--- src/rtl/addr_bus_arbiter_if.sv ---
// Request/RAM bundle for addr_bus_arbiter: per-port valid/addr/we/ready plus the single RAM address port.
// The master side drives requests and mem_ready; the slave side is the arbiter.
interface addr_bus_arbiter_if #(
    parameter int NUM_PORTS = 2,
    parameter int ADDR_W    = 32,
    parameter int GID_W     = (NUM_PORTS > 1) ? $clog2(NUM_PORTS) : 1
);
    logic [NUM_PORTS-1:0]        req_valid;
    logic [NUM_PORTS*ADDR_W-1:0] req_addr;
    logic [NUM_PORTS-1:0]        req_we;
    logic [NUM_PORTS-1:0]        req_ready;
    logic                        mem_valid;
    logic [ADDR_W-1:0]           mem_addr;
    logic                        mem_we;
    logic                        mem_ready;
    logic [GID_W-1:0]            grant_id;

    modport master (
        output req_valid, req_addr, req_we, mem_ready,
        input  req_ready, mem_valid, mem_addr, mem_we, grant_id
    );

    modport slave (
        input  req_valid, req_addr, req_we, mem_ready,
        output req_ready, mem_valid, mem_addr, mem_we, grant_id
    );
endinterface

--- src/rtl/addr_bus_arbiter.sv ---
// Arbitrates NUM_PORTS address requesters onto one registered RAM bus; request-to-mem_valid is 1 cycle.
// Holds the granted access frozen until mem_ready, then pulses req_ready[grant_id]; one access per 2 cycles max.
module addr_bus_arbiter #(
    parameter int NUM_PORTS = 2,
    parameter int ADDR_W    = 32,
    parameter int MODE      = 0,
    parameter int MAX_WAIT  = 0,
    parameter int GID_W     = (NUM_PORTS > 1) ? $clog2(NUM_PORTS) : 1
) (
    input  logic              clk,
    input  logic              rst_n,
    addr_bus_arbiter_if.slave bus
);
    localparam int               CNT_W   = (MAX_WAIT > 0) ? $clog2(MAX_WAIT + 1) : 1;
    localparam logic [CNT_W-1:0] CNT_MAX = CNT_W'(MAX_WAIT);

    typedef enum logic {IDLE, BUSY} state_t;

    state_t               state, state_nxt;
    logic                 mem_valid_q, mem_valid_nxt;
    logic [ADDR_W-1:0]    mem_addr_q, mem_addr_nxt;
    logic                 mem_we_q, mem_we_nxt;
    logic [GID_W-1:0]     grant_id_q, grant_id_nxt;
    logic [NUM_PORTS-1:0] req_ready_q, req_ready_nxt;
    logic [GID_W-1:0]     rr_ptr, rr_ptr_nxt;
    logic [CNT_W-1:0]     wait_cnt [NUM_PORTS];
    logic [CNT_W-1:0]     wait_cnt_nxt [NUM_PORTS];

    logic [NUM_PORTS-1:0] elig;
    logic [NUM_PORTS-1:0] starved;
    logic                 win_vld;
    logic [GID_W-1:0]     win_id;
    logic                 grant;
    int                   idx;

    // A port completing this cycle is masked so a lingering req_valid is not granted twice.
    always_comb begin
        elig    = bus.req_valid & ~req_ready_q;
        win_vld = |elig;
        win_id  = '0;
        starved = '0;
        idx     = 0;
        if (MODE == 1) begin
            for (int k = NUM_PORTS - 1; k >= 0; k--) begin
                idx = (int'(rr_ptr) + k) % NUM_PORTS;
                if (elig[idx]) win_id = GID_W'(idx);
            end
        end else begin
            for (int i = 0; i < NUM_PORTS; i++)
                starved[i] = elig[i] && (MAX_WAIT > 0) && (wait_cnt[i] >= CNT_MAX);
            for (int i = NUM_PORTS - 1; i >= 0; i--) begin
                if (starved != '0) begin
                    if (starved[i]) win_id = GID_W'(i);
                end else if (elig[i]) begin
                    win_id = GID_W'(i);
                end
            end
        end
    end

    always_comb begin
        state_nxt     = state;
        mem_valid_nxt = 1'b0;
        mem_addr_nxt  = mem_addr_q;
        mem_we_nxt    = mem_we_q;
        grant_id_nxt  = grant_id_q;
        req_ready_nxt = '0;
        rr_ptr_nxt    = rr_ptr;
        grant         = 1'b0;
        case (state)
            IDLE: begin
                if (win_vld) begin
                    grant         = 1'b1;
                    state_nxt     = BUSY;
                    mem_valid_nxt = 1'b1;
                    mem_addr_nxt  = bus.req_addr[int'(win_id)*ADDR_W +: ADDR_W];
                    mem_we_nxt    = bus.req_we[win_id];
                    grant_id_nxt  = win_id;
                    rr_ptr_nxt    = (int'(win_id) == NUM_PORTS - 1) ? '0 : win_id + 1'b1;
                end
            end
            BUSY: begin
                mem_valid_nxt = 1'b1;
                if (bus.mem_ready) begin
                    state_nxt                 = IDLE;
                    mem_valid_nxt             = 1'b0;
                    req_ready_nxt[grant_id_q] = 1'b1;
                end
            end
            default: state_nxt = IDLE;
        endcase
    end

    // Starvation counters only advance on a grant; a port not requesting at that grant starts over.
    always_comb begin
        for (int i = 0; i < NUM_PORTS; i++) begin
            wait_cnt_nxt[i] = wait_cnt[i];
            if (grant && (MODE == 0) && (MAX_WAIT > 0)) begin
                if ((i == int'(win_id)) || !bus.req_valid[i])
                    wait_cnt_nxt[i] = '0;
                else if (wait_cnt[i] != CNT_MAX)
                    wait_cnt_nxt[i] = wait_cnt[i] + 1'b1;
            end
        end
    end

    always_ff @(posedge clk or negedge rst_n) begin
        if (!rst_n) begin
            state       <= IDLE;
            mem_valid_q <= 1'b0;
            mem_addr_q  <= '0;
            mem_we_q    <= 1'b0;
            grant_id_q  <= '0;
            req_ready_q <= '0;
            rr_ptr      <= '0;
            for (int i = 0; i < NUM_PORTS; i++) wait_cnt[i] <= '0;
        end else begin
            state       <= state_nxt;
            mem_valid_q <= mem_valid_nxt;
            mem_addr_q  <= mem_addr_nxt;
            mem_we_q    <= mem_we_nxt;
            grant_id_q  <= grant_id_nxt;
            req_ready_q <= req_ready_nxt;
            rr_ptr      <= rr_ptr_nxt;
            for (int i = 0; i < NUM_PORTS; i++) wait_cnt[i] <= wait_cnt_nxt[i];
        end
    end

    assign bus.mem_valid = mem_valid_q;
    assign bus.mem_addr  = mem_addr_q;
    assign bus.mem_we    = mem_we_q;
    assign bus.grant_id  = grant_id_q;
    assign bus.req_ready = req_ready_q;
endmodule

--- src/flat_wrapper.sv ---
// flat-port wrapper written by rule: the top's interface ports become plain ports
module addr_bus_arbiter_flat 
#(
    parameter int NUM_PORTS = 2,
    parameter int ADDR_W    = 32,
    parameter int MODE      = 0,
    parameter int MAX_WAIT  = 0,
    parameter int GID_W     = (NUM_PORTS > 1) ? $clog2(NUM_PORTS) : 1
)
  (clk, rst_n, bus_req_valid, bus_req_addr, bus_req_we, bus_mem_ready, bus_req_ready, bus_mem_valid, bus_mem_addr, bus_mem_we, bus_grant_id);
  addr_bus_arbiter_if #(.NUM_PORTS(NUM_PORTS), .ADDR_W(ADDR_W), .GID_W(GID_W)) bus_i ();
  input  logic clk;
  input  logic rst_n;
  input wire logic [$bits(bus_i.req_valid)-1:0] bus_req_valid;
  input wire logic [$bits(bus_i.req_addr)-1:0] bus_req_addr;
  input wire logic [$bits(bus_i.req_we)-1:0] bus_req_we;
  input wire logic [$bits(bus_i.mem_ready)-1:0] bus_mem_ready;
  output wire logic [$bits(bus_i.req_ready)-1:0] bus_req_ready;
  output wire logic [$bits(bus_i.mem_valid)-1:0] bus_mem_valid;
  output wire logic [$bits(bus_i.mem_addr)-1:0] bus_mem_addr;
  output wire logic [$bits(bus_i.mem_we)-1:0] bus_mem_we;
  output wire logic [$bits(bus_i.grant_id)-1:0] bus_grant_id;
  assign bus_i.req_valid = bus_req_valid;
  assign bus_i.req_addr = bus_req_addr;
  assign bus_i.req_we = bus_req_we;
  assign bus_i.mem_ready = bus_mem_ready;
  assign bus_req_ready = bus_i.req_ready;
  assign bus_mem_valid = bus_i.mem_valid;
  assign bus_mem_addr = bus_i.mem_addr;
  assign bus_mem_we = bus_i.mem_we;
  assign bus_grant_id = bus_i.grant_id;
  addr_bus_arbiter #(.NUM_PORTS(NUM_PORTS), .ADDR_W(ADDR_W), .MODE(MODE), .MAX_WAIT(MAX_WAIT), .GID_W(GID_W)) u_core (.clk(clk), .rst_n(rst_n), .bus(bus_i));
endmodule
--- config.mk ---
export PLATFORM = ihp-sg13g2
export DESIGN_NAME = addr_bus_arbiter_flat
export DESIGN_NICKNAME = d
export VERILOG_FILES = /design/src/rtl/addr_bus_arbiter_if.sv /design/src/rtl/addr_bus_arbiter.sv /design/src/flat_wrapper.sv
export SDC_FILE = /design/constraint.sdc
export NUM_CORES = 1
export LEC_CHECK = 0
export ABC_CLOCK_PERIOD_IN_PS = 1200
export BUFFER_PORTS_ARGS = -buffer_cell sg13g2_buf_1
export CORE_MARGIN = 35
export CORE_UTILIZATION = 45
export DETAILED_ROUTE_END_ITERATION = 16
export GPL_ROUTABILITY_DRIVEN = 0
export PLACE_DENSITY = 0.88
export SLEW_MARGIN = 20
export SYNTH_ARGS = -nofsm -noshare
export SYNTH_HDL_FRONTEND = slang
export SYNTH_SLANG_ARGS = --single-unit
--- constraint.sdc ---
create_clock -name clk -period 1.2 [get_ports clk]
set_input_delay 0.12 -clock clk [delete_from_list [all_inputs] [get_ports clk]]
set_output_delay 0.12 -clock clk [all_outputs]
set_load 0.05 [all_outputs]
==> flow_metrics.env, run 1 <==
export IMPL_setup_violations=0
export IMPL_syn_area_mm2=0.00327
export IMPL_vias=1709
export IMPL_cts_max_level=3
export IMPL_drive_gt1_share_pct=5.42
export IMPL_drv_cap=0
export IMPL_power_density_mw_per_mm2=1140
export IMPL_critPathMaxFanout=8
export IMPL_max_slew_margin_pct=90.2
export IMPL_start_kind="register"
export IMPL_synth_cell_types=14
export IMPL_path_clk_slew_ps=40
export IMPL_postCtsSetupBuffers=0
export IMPL_tns_ps=0
export IMPL_multi_input_area_um2=893
export IMPL_fin_area_mm2=0.00424
export IMPL_dieArea_mm2=0.0241
export IMPL_tritoncts_num_buffers=9
export IMPL_wl_metal4_um=30
export IMPL_tightest_slew_ps=245
export IMPL_rsz0062_at_grt="no"
export IMPL_numClockSinks=37
export IMPL_wirelength_mm=9.90
export IMPL_ir_drop_mv=9.02
export IMPL_cp_arrival_ps=1100
export IMPL_metal3WireLength_mm=4.90
export IMPL_p_int_w=0.00304
export IMPL_grt_use_total_pct=5.58
export IMPL_grt_pass1_wl_mm=14.2
export IMPL_start_util_pct=48.5
export IMPL_reg2reg_depth=6
export IMPL_regToRegSetupSlack_ps=180
export IMPL_p_seq_share_pct=51.4
export IMPL_placed_cell_area_mm2=0.00409
export IMPL_grt_overflow_total=0
export IMPL_first_pass_iters=4
export IMPL_antenna_found_initial=0
export IMPL_drc=0
export IMPL_fp_dieW_um=155
export IMPL_hpwl_mm=8.69
export IMPL_ys_warn_count=1
export IMPL_layout_commonest_cell="buf_1"
export IMPL_mostFrequentLayoutCells="buf_1 (132), inv_1 (70), dfrbpq_1 (37)"
export IMPL_io_pins=108
export IMPL_cp_end_kind="register"
export IMPL_power_frac_clock_pct=11.3
export IMPL_synth_seq_cells=37
export IMPL_via_per_inst=5.15
export IMPL_p_total_w=0.00485
export IMPL_whs_ps=65.8
export IMPL_ant_nets=0
export IMPL_grt_busiest_layer="Metal2"
export IMPL_finalCritPeriodShare_pct=85.0
export IMPL_num_tap_cells=0
export IMPL_synth_nets=269
export IMPL_n_antenna_cell=0
export IMPL_skew_ps=2.43
export IMPL_grt_max_degree=9
export IMPL_regArea_mm2=0.00181
export IMPL_clock_path_buffers=2
export IMPL_metal4_usage_pct=0
export IMPL_status="completed"
export IMPL_synth_top_flop_cell="dfrbpq_1"
export IMPL_p_switching_w=0.00181
export IMPL_period_needed_ps=1020
export IMPL_wire_per_inst_um=29.8
export IMPL_worstSkewPairLatency_ps=220
export IMPL_holdBufCountCts=0
export IMPL_core_mm2=0.00674
export IMPL_metal2Wirelength_mm=4.97
export IMPL_fp_dieH_um=155
export IMPL_grt_pass1_vias=1957
export IMPL_rows=21
export IMPL_clock_fmax_mhz=980
export IMPL_drt_initial_drc_count=131
export IMPL_use_metal3_pct=10.3
export IMPL_gr_usage_metal2_pct=12.1
export IMPL_root_buffer="buf_4"
export IMPL_syn_inst=198
export IMPL_drv_slew=0
export IMPL_hp_class="in2reg"
export IMPL_yosysSeqAreaShare_pct=55.4
export IMPL_cts_repair_resize_count=0
export IMPL_fillers=368
export IMPL_postSynthAreaPerCell_um2=16.5
export IMPL_switching_share_pct=37.3
export IMPL_area_delta_synth_final_pct=29.6
export IMPL_cp_required_ps=1280
export IMPL_nets=402
export IMPL_setup_worst_path_class="reg2reg"
export IMPL_power_leakage_nw=175
export IMPL_cts_tree="done"
export IMPL_finalHoldViolCount=0
export IMPL_port_buffers=107
export IMPL_power_frac_comb_pct=37.3
export IMPL_drv_fanout=0
export IMPL_hold_path_depth=3
[kinds of logic (layout without fill, tap and decap cells)]
group | count (synthesis) | after routing | synth area share [%]
buffers and inverters | 84 | 218 | 17.3
AND/OR/NAND/NOR | 40 | 40 | 11.5
AO/OA/AOI/OAI | 37 | 37 | 15.8
flip-flops | 37 | 37 | 55.4
[final timing paths]
path                                      endpoint                     from
max                        u_core.bus.mem_addr[23]  u_core.bus.req_ready[0]
min                         u_core.bus.mem_addr[0]         bus_req_addr[32]
max reg2reg                u_core.bus.mem_addr[23]  u_core.bus.req_ready[0]
min reg2reg                u_core.bus.req_ready[0]      u_core.bus.grant_id
max in group asynchronous  u_core.bus.mem_addr[25]                    rst_n
min in group asynchronous  u_core.bus.req_ready[0]                    rst_n
[through the flow]
step | std cells | util (%) | worst slack, ps
after floorplan | 198 | - | 165
after global placement | 320 | 60.6 | 214
after detailed placement | 320 | 60.6 | 146
after CTS | 332 | 62.8 | 174
after global routing | 332 | 62.8 | 107
final | 332 | 62.8 | 180
[cell type report]
cell class	instances	share of cell area (%)
inverter	68	8.78
multi-input combinational	77	21.1
timing repair buffer	138	23.9
clock inverter	3	0.385
sequential	37	42.8
clock buffer	9	3.08
[power groups by stage]
stage | Clock [W] | Sequential, W | Combinational [W]
final | 0.000549 | 0.00249 | 0.00181
after global routing | 0.000610 | 0.00254 | 0.00196
after CTS | 0.000560 | 0.00250 | 0.00185
after detailed placement | 0 | 0.00251 | 0.00185
after global placement | 0 | 0.00249 | 0.00182
after floorplan | 0 | 0.00333 | 0.000460
[routing by layer]
layer | part of all wire [%] | up-vias
Metal3 | 49 | 12
Metal4 | 0.30 | 0
Metal2 | 50 | 739
Metal5 | 0 | -
Metal1 | - | 958
[cell usage after synthesis (2+ instances only)]
cell type	number	share of area [%]
inv_1	67	11
and3_1	2	0.78
buf_2	3	0.83
nor2b_2	2	0.78
buf_1	7	1.6
dfrbpq_1	37	55
buf_8	3	2.2
buf_4	3	1.3
a21oi_1	3	0.83
nor3_1	35	9.7
a221oi_1	33	15
[registers in the layout, summed over array words and instances, names as in the netlist]
signal                cells
u_core.bus.grant_id       1
u_core.bus.mem_addr      32
u_core.bus.mem_we         1
u_core.bus.req_ready      2
u_core.state              1
[worst max-delay path, cell delays in order, from the launching register on]
cell      delay (ps)
dfrbpq_1         200
nand2b_1          90
buf_1            130
buf_1            160
buf_2            150
nor3_1            50
a221oi_1          90
No activity file was read; power rests on OpenSTA's default activity.
==> run 2: changes to the inputs <==
RECOVER_POWER = 50   (was not set)
TNS_END_PERCENT = 5   (was not set)
==> flow_metrics.env, run 2 (synthesis results as in run 1) <==
export IMPL_mostFrequentLayoutCells="buf_1 (136), inv_1 (71), dfrbpq_1 (37)"
export IMPL_status="completed"
export IMPL_cts_repair_resize_count=0
export IMPL_fp_dieW_um=155
export IMPL_crit_slowest_cell="and3_1"
export IMPL_n_antenna_cell=0
export IMPL_critPathMaxFanout=8
export IMPL_grt_pass1_wl_mm=14.2
export IMPL_port_buffers=107
export IMPL_ir_drop_mv=9.02
export IMPL_nets=402
export IMPL_fp_dieH_um=155
export IMPL_cp_end_kind="register"
export IMPL_drt_initial_drc_count=134
export IMPL_layout_commonest_cell="buf_1"
export IMPL_drv_fanout=0
export IMPL_max_slew_margin_pct=90.2
export IMPL_grt_use_total_pct=5.58
export IMPL_hp_class="in2reg"
export IMPL_power_leakage_nw=174
export IMPL_layout_setup_ws_ps=147
export IMPL_clock_fmax_mhz=950
export IMPL_rows=21
export IMPL_first_pass_iters=4
export IMPL_finalCritPeriodShare_pct=87.8
export IMPL_core_mm2=0.00674
export IMPL_num_tap_cells=0
export IMPL_regToRegSetupSlack_ps=150
export IMPL_power_density_mw_per_mm2=1150
export IMPL_rsz0062_at_grt="no"
export IMPL_cts_tree="done"
export IMPL_crit_chain="inv_1 -> and3_1 -> buf_1 -> a221oi_1"
export IMPL_ant_nets=0
export IMPL_critPathTopFamily="buffers and inverters"
export IMPL_antenna_found_initial=0
export IMPL_start_kind="register"
export IMPL_drive_gt1_share_pct=3.92
export IMPL_vias=1714
export IMPL_drv_slew=0
export IMPL_start_util_pct=48.5
export IMPL_cts_max_level=3
export IMPL_setup_violations=0
export IMPL_finalHoldViolCount=0
export IMPL_wirelength_mm=9.90
export IMPL_path_clk_slew_ps=40
export IMPL_final_cell_count_no_fill=332
export IMPL_wire_per_inst_um=29.8
export IMPL_io_pins=108
export IMPL_largest_register_ffs=32
export IMPL_setup_worst_path_class="reg2reg"
export IMPL_tritoncts_num_buffers=9
export IMPL_root_buffer="buf_4"
export IMPL_dp_slack_ps=146
export IMPL_drc=0
export IMPL_worstSkewPairLatency_ps=220
export IMPL_period_needed_ps=1050
export IMPL_holdBufCountCts=0
export IMPL_tns_ps=0
export IMPL_tightest_slew_ps=245
export IMPL_postCtsSetupBuffers=0
export IMPL_via_per_inst=5.16
export IMPL_slowest_delay_ps=260
export IMPL_skew_ps=2.28
export IMPL_path_buf_inv=2
export IMPL_hpwl_mm=8.69
export IMPL_placed_cell_area_mm2=0.00409
export IMPL_grt_pass1_vias=1957
export IMPL_grt_overflow_total=0
export IMPL_clock_path_buffers=2
export IMPL_placedCellCount=320
export IMPL_cp_arrival_ps=1140
export IMPL_grt_max_degree=9
export IMPL_fin_area_mm2=0.00423
export IMPL_cp_required_ps=1290
export IMPL_area_delta_synth_final_pct=29.3
export IMPL_drv_cap=0
export IMPL_dieArea_mm2=0.0241
export IMPL_numClockSinks=37
[run 2: cell types whose count changed in the layout (fill, tap and decap cells not counted)]
cell   delta
inv_2     -1
buf_2     -4
buf_1     +4
inv_1     +1
[run 2: worst register-to-register path, stage by stage (launching register included)]
cell and delay (ps):
dfrbpq_1 210, inv_1 110, and3_1 260, buf_1 220, a221oi_1 130
[run 2: through the flow]
| step | total power, W | utilization, % | hold slack (ps) |
|---|---|---|---|
| floorplan | 0.00379 | - | 199 |
| global placement | 0.00431 | 60.6 | 281 |
| detailed placement | 0.00436 | 60.6 | 282 |
| CTS | 0.00490 | 62.8 | 58.7 |
| global route | 0.00511 | 62.7 | 55.5 |
| finish | 0.00485 | 62.7 | 65.7 |
[run 2: power breakdown]
group / switching (W) / total (W) / internal [W]
Sequential: 0.000167 / 0.00249 / 0.00232
Combinational: 0.00137 / 0.00181 / 0.000435
Clock: 0.000267 / 0.000549 / 0.000282
Total: 0.00181 / 0.00485 / 0.00304
[run 2: metal layers]
layer   wire length [um]  track usage (%)  part of all wire [%]  vias to the layer above
Metal1                 -                -                     -                      958
Metal2              4950             12.1                    50                      737
Metal3              4910             10.3                    50                       19
Metal4                37                0                  0.37                        0
Metal5                 0                0                     0                        -
[run 2: final timing paths]
| kind | start | to | cells after the start |
|---|---|---|---|
| worst max-delay path | u_core.state | u_core.bus.mem_addr[27] | 4 |
| worst max register to register | u_core.state | u_core.bus.mem_addr[27] | 4 |
| max in group asynchronous | rst_n | u_core.bus.mem_addr[25] | 3 |
| worst min-delay path | bus_req_addr[32] | u_core.bus.mem_addr[0] | 3 |
| worst min register to register | u_core.bus.grant_id | u_core.bus.req_ready[0] | 1 |
| min in group asynchronous | rst_n | u_core.bus.req_ready[0] | 1 |
[run 2: layout make-up]
cell class	instances	area, um^2
clock buffers	9	131
repair buffers	138	1010
multi-input cells	77	893
inverters	68	370
fillers	372	2520
flip-flops and latches	37	1810
clock inverters	3	16.3
==> run 3: changes to the inputs <==
ABC_CLOCK_PERIOD_IN_PS = 1100   (was 1200)
clock period = 1.1 ns   (was 1.2 ns; I/O delays follow)
==> flow_metrics.env, run 3 (synthesis results as in run 1) <==
export IMPL_grt_max_degree=9
export IMPL_area_delta_synth_final_pct=29.6
export IMPL_crit_slowest_cell="dfrbpq_1"
export IMPL_worstSkewPairLatency_ps=220
export IMPL_fillers=370
export IMPL_r2r_end="u_core.bus.mem_addr[29]"
export IMPL_num_tap_cells=0
export IMPL_placed_cell_area_mm2=0.00410
export IMPL_antenna_found_initial=0
export IMPL_ir_drop_mv=9.54
export IMPL_drv_slew=0
export IMPL_core_mm2=0.00674
export IMPL_skew_ps=3.16
export IMPL_tritoncts_num_buffers=9
export IMPL_fp_dieH_um=155
export IMPL_slowest_delay_ps=190
export IMPL_status="completed"
export IMPL_clock_fmax_mhz=989
export IMPL_n_antenna_cell=0
export IMPL_fin_area_mm2=0.00424
export IMPL_cp_end_kind="register"
export IMPL_dieArea_mm2=0.0241
export IMPL_cp_required_ps=1180
export IMPL_via_per_inst=5.34
export IMPL_hold_path_endpoint="u_core.bus.mem_addr[27]"
export IMPL_drc=0
export IMPL_regArea_mm2=0.00181
export IMPL_mostFrequentLayoutCells="buf_1 (131), inv_1 (70), dfrbpq_1 (37)"
export IMPL_largest_register_ffs=32
export IMPL_clock_path_buffers=2
export IMPL_power_density_mw_per_mm2=1250
export IMPL_crit_chain="nor2b_1 -> o21ai_1 -> buf_2 -> buf_1 -> a221oi_1"
export IMPL_finalCritPeriodShare_pct=92.0
export IMPL_finalHoldViolCount=0
export IMPL_grt_overflow_total=0
export IMPL_fp_dieW_um=155
export IMPL_whs_ps=52.7
export IMPL_setup_violations=0
export IMPL_nets=401
export IMPL_drv_cap=0
export IMPL_numClockSinks=37
export IMPL_reg2reg_from="u_core.bus.req_ready[0]"
export IMPL_drive_gt1_share_pct=5.44
export IMPL_hp_start="bus_req_addr[59]"
export IMPL_start_util_pct=48.5
export IMPL_tns_ps=0
export IMPL_drv_fanout=0
export IMPL_max_slew_margin_pct=90.2
export IMPL_power_leakage_nw=176
export IMPL_holdBufCountCts=0
export IMPL_hold_path_depth=3
export IMPL_rsz0062_at_grt="no"
export IMPL_vias=1769
export IMPL_grt_pass1_wl_mm=14.1
export IMPL_wirelength_mm=9.89
export IMPL_regToRegSetupSlack_ps=90
export IMPL_critPathMaxFanout=8
export IMPL_multi_input_area_um2=894
export IMPL_root_buffer="buf_4"
export IMPL_start_kind="register"
export IMPL_hp_class="in2reg"
export IMPL_reg2reg_depth=5
export IMPL_cp_arrival_ps=1090
export IMPL_layout_commonest_cell="buf_1"
export IMPL_io_pins=108
export IMPL_cts_max_level=3
export IMPL_first_pass_iters=4
export IMPL_grt_pass1_vias=1882
export IMPL_wire_per_inst_um=29.9
export IMPL_hpwl_mm=8.68
export IMPL_rows=21
export IMPL_drt_initial_drc_count=144
export IMPL_port_buffers=107
export IMPL_cts_tree="done"
export IMPL_period_needed_ps=1010
export IMPL_path_clk_slew_ps=40
export IMPL_ant_nets=0
export IMPL_tightest_slew_ps=247
export IMPL_setup_worst_path_class="reg2reg"
export IMPL_grt_use_total_pct=5.56
[run 3: power breakdown]
part | internal, W | switching (W)
clock | 0.000307 | 0.000296
combinational | 0.000481 | 0.00151
sequential | 0.00253 | 0.000180
[run 3: critical path, delay by kind of cell, from the launching register on]
family | cells | cell delay, ps
DFF | 1 | 190
and+or+nand+nor | 1 | 110
buffers and inverters | 2 | 290
AOI/OAI and AO/OA | 2 | 260
[run 3: cell type report]
class / instances / share of cell area [%]
Timing Repair Buffer: 137 / 23.9
Inverter: 68 / 8.78
Clock buffer: 9 / 3.08
Sequential cell: 37 / 42.8
Multi-Input combinational cell: 77 / 21.1
Clock inverter: 3 / 0.385
[run 3: worst max-delay path by stage]
stage | end | slack, ps | from | cells past startpoint
global route | u_core.bus.mem_addr[24] | 20 | u_core.bus.req_ready[0] | 5
CTS | u_core.bus.mem_addr[28] | 40 | u_core.bus.req_ready[0] | 5
finish | u_core.bus.mem_addr[29] | 90 | u_core.bus.req_ready[0] | 5
global placement | u_core.bus.mem_addr[22] | 150 | bus_req_valid[1] | 6
detailed placement | u_core.bus.mem_addr[28] | 60 | u_core.bus.req_ready[0] | 5
floorplan | u_core.bus.mem_addr[0] | 60 | u_core.state | 6
[run 3: metal layers]
layer	track usage [%]	wire, um
Metal2	12.1	4760
Metal3	10.3	4920
Metal4	0	186
Metal5	0	27
[run 3: through the flow]
step,util [%],power (W),setup slack [ps],cells
after floorplan,-,0.00414,64.5,198
after global placement,60.8,0.00470,148,319
after detailed placement,60.8,0.00475,63.6,319
after CTS,63.0,0.00537,42.0,331
after global routing,62.8,0.00558,17.2,331
final,62.8,0.00530,88.5,331
[run 3: timing repair]
item / 4_1_cts / 5_1_grt
setup buffers: 0 / 0
setup endpoints to repair: 0 / 11
gates resized for setup: 0 / 3
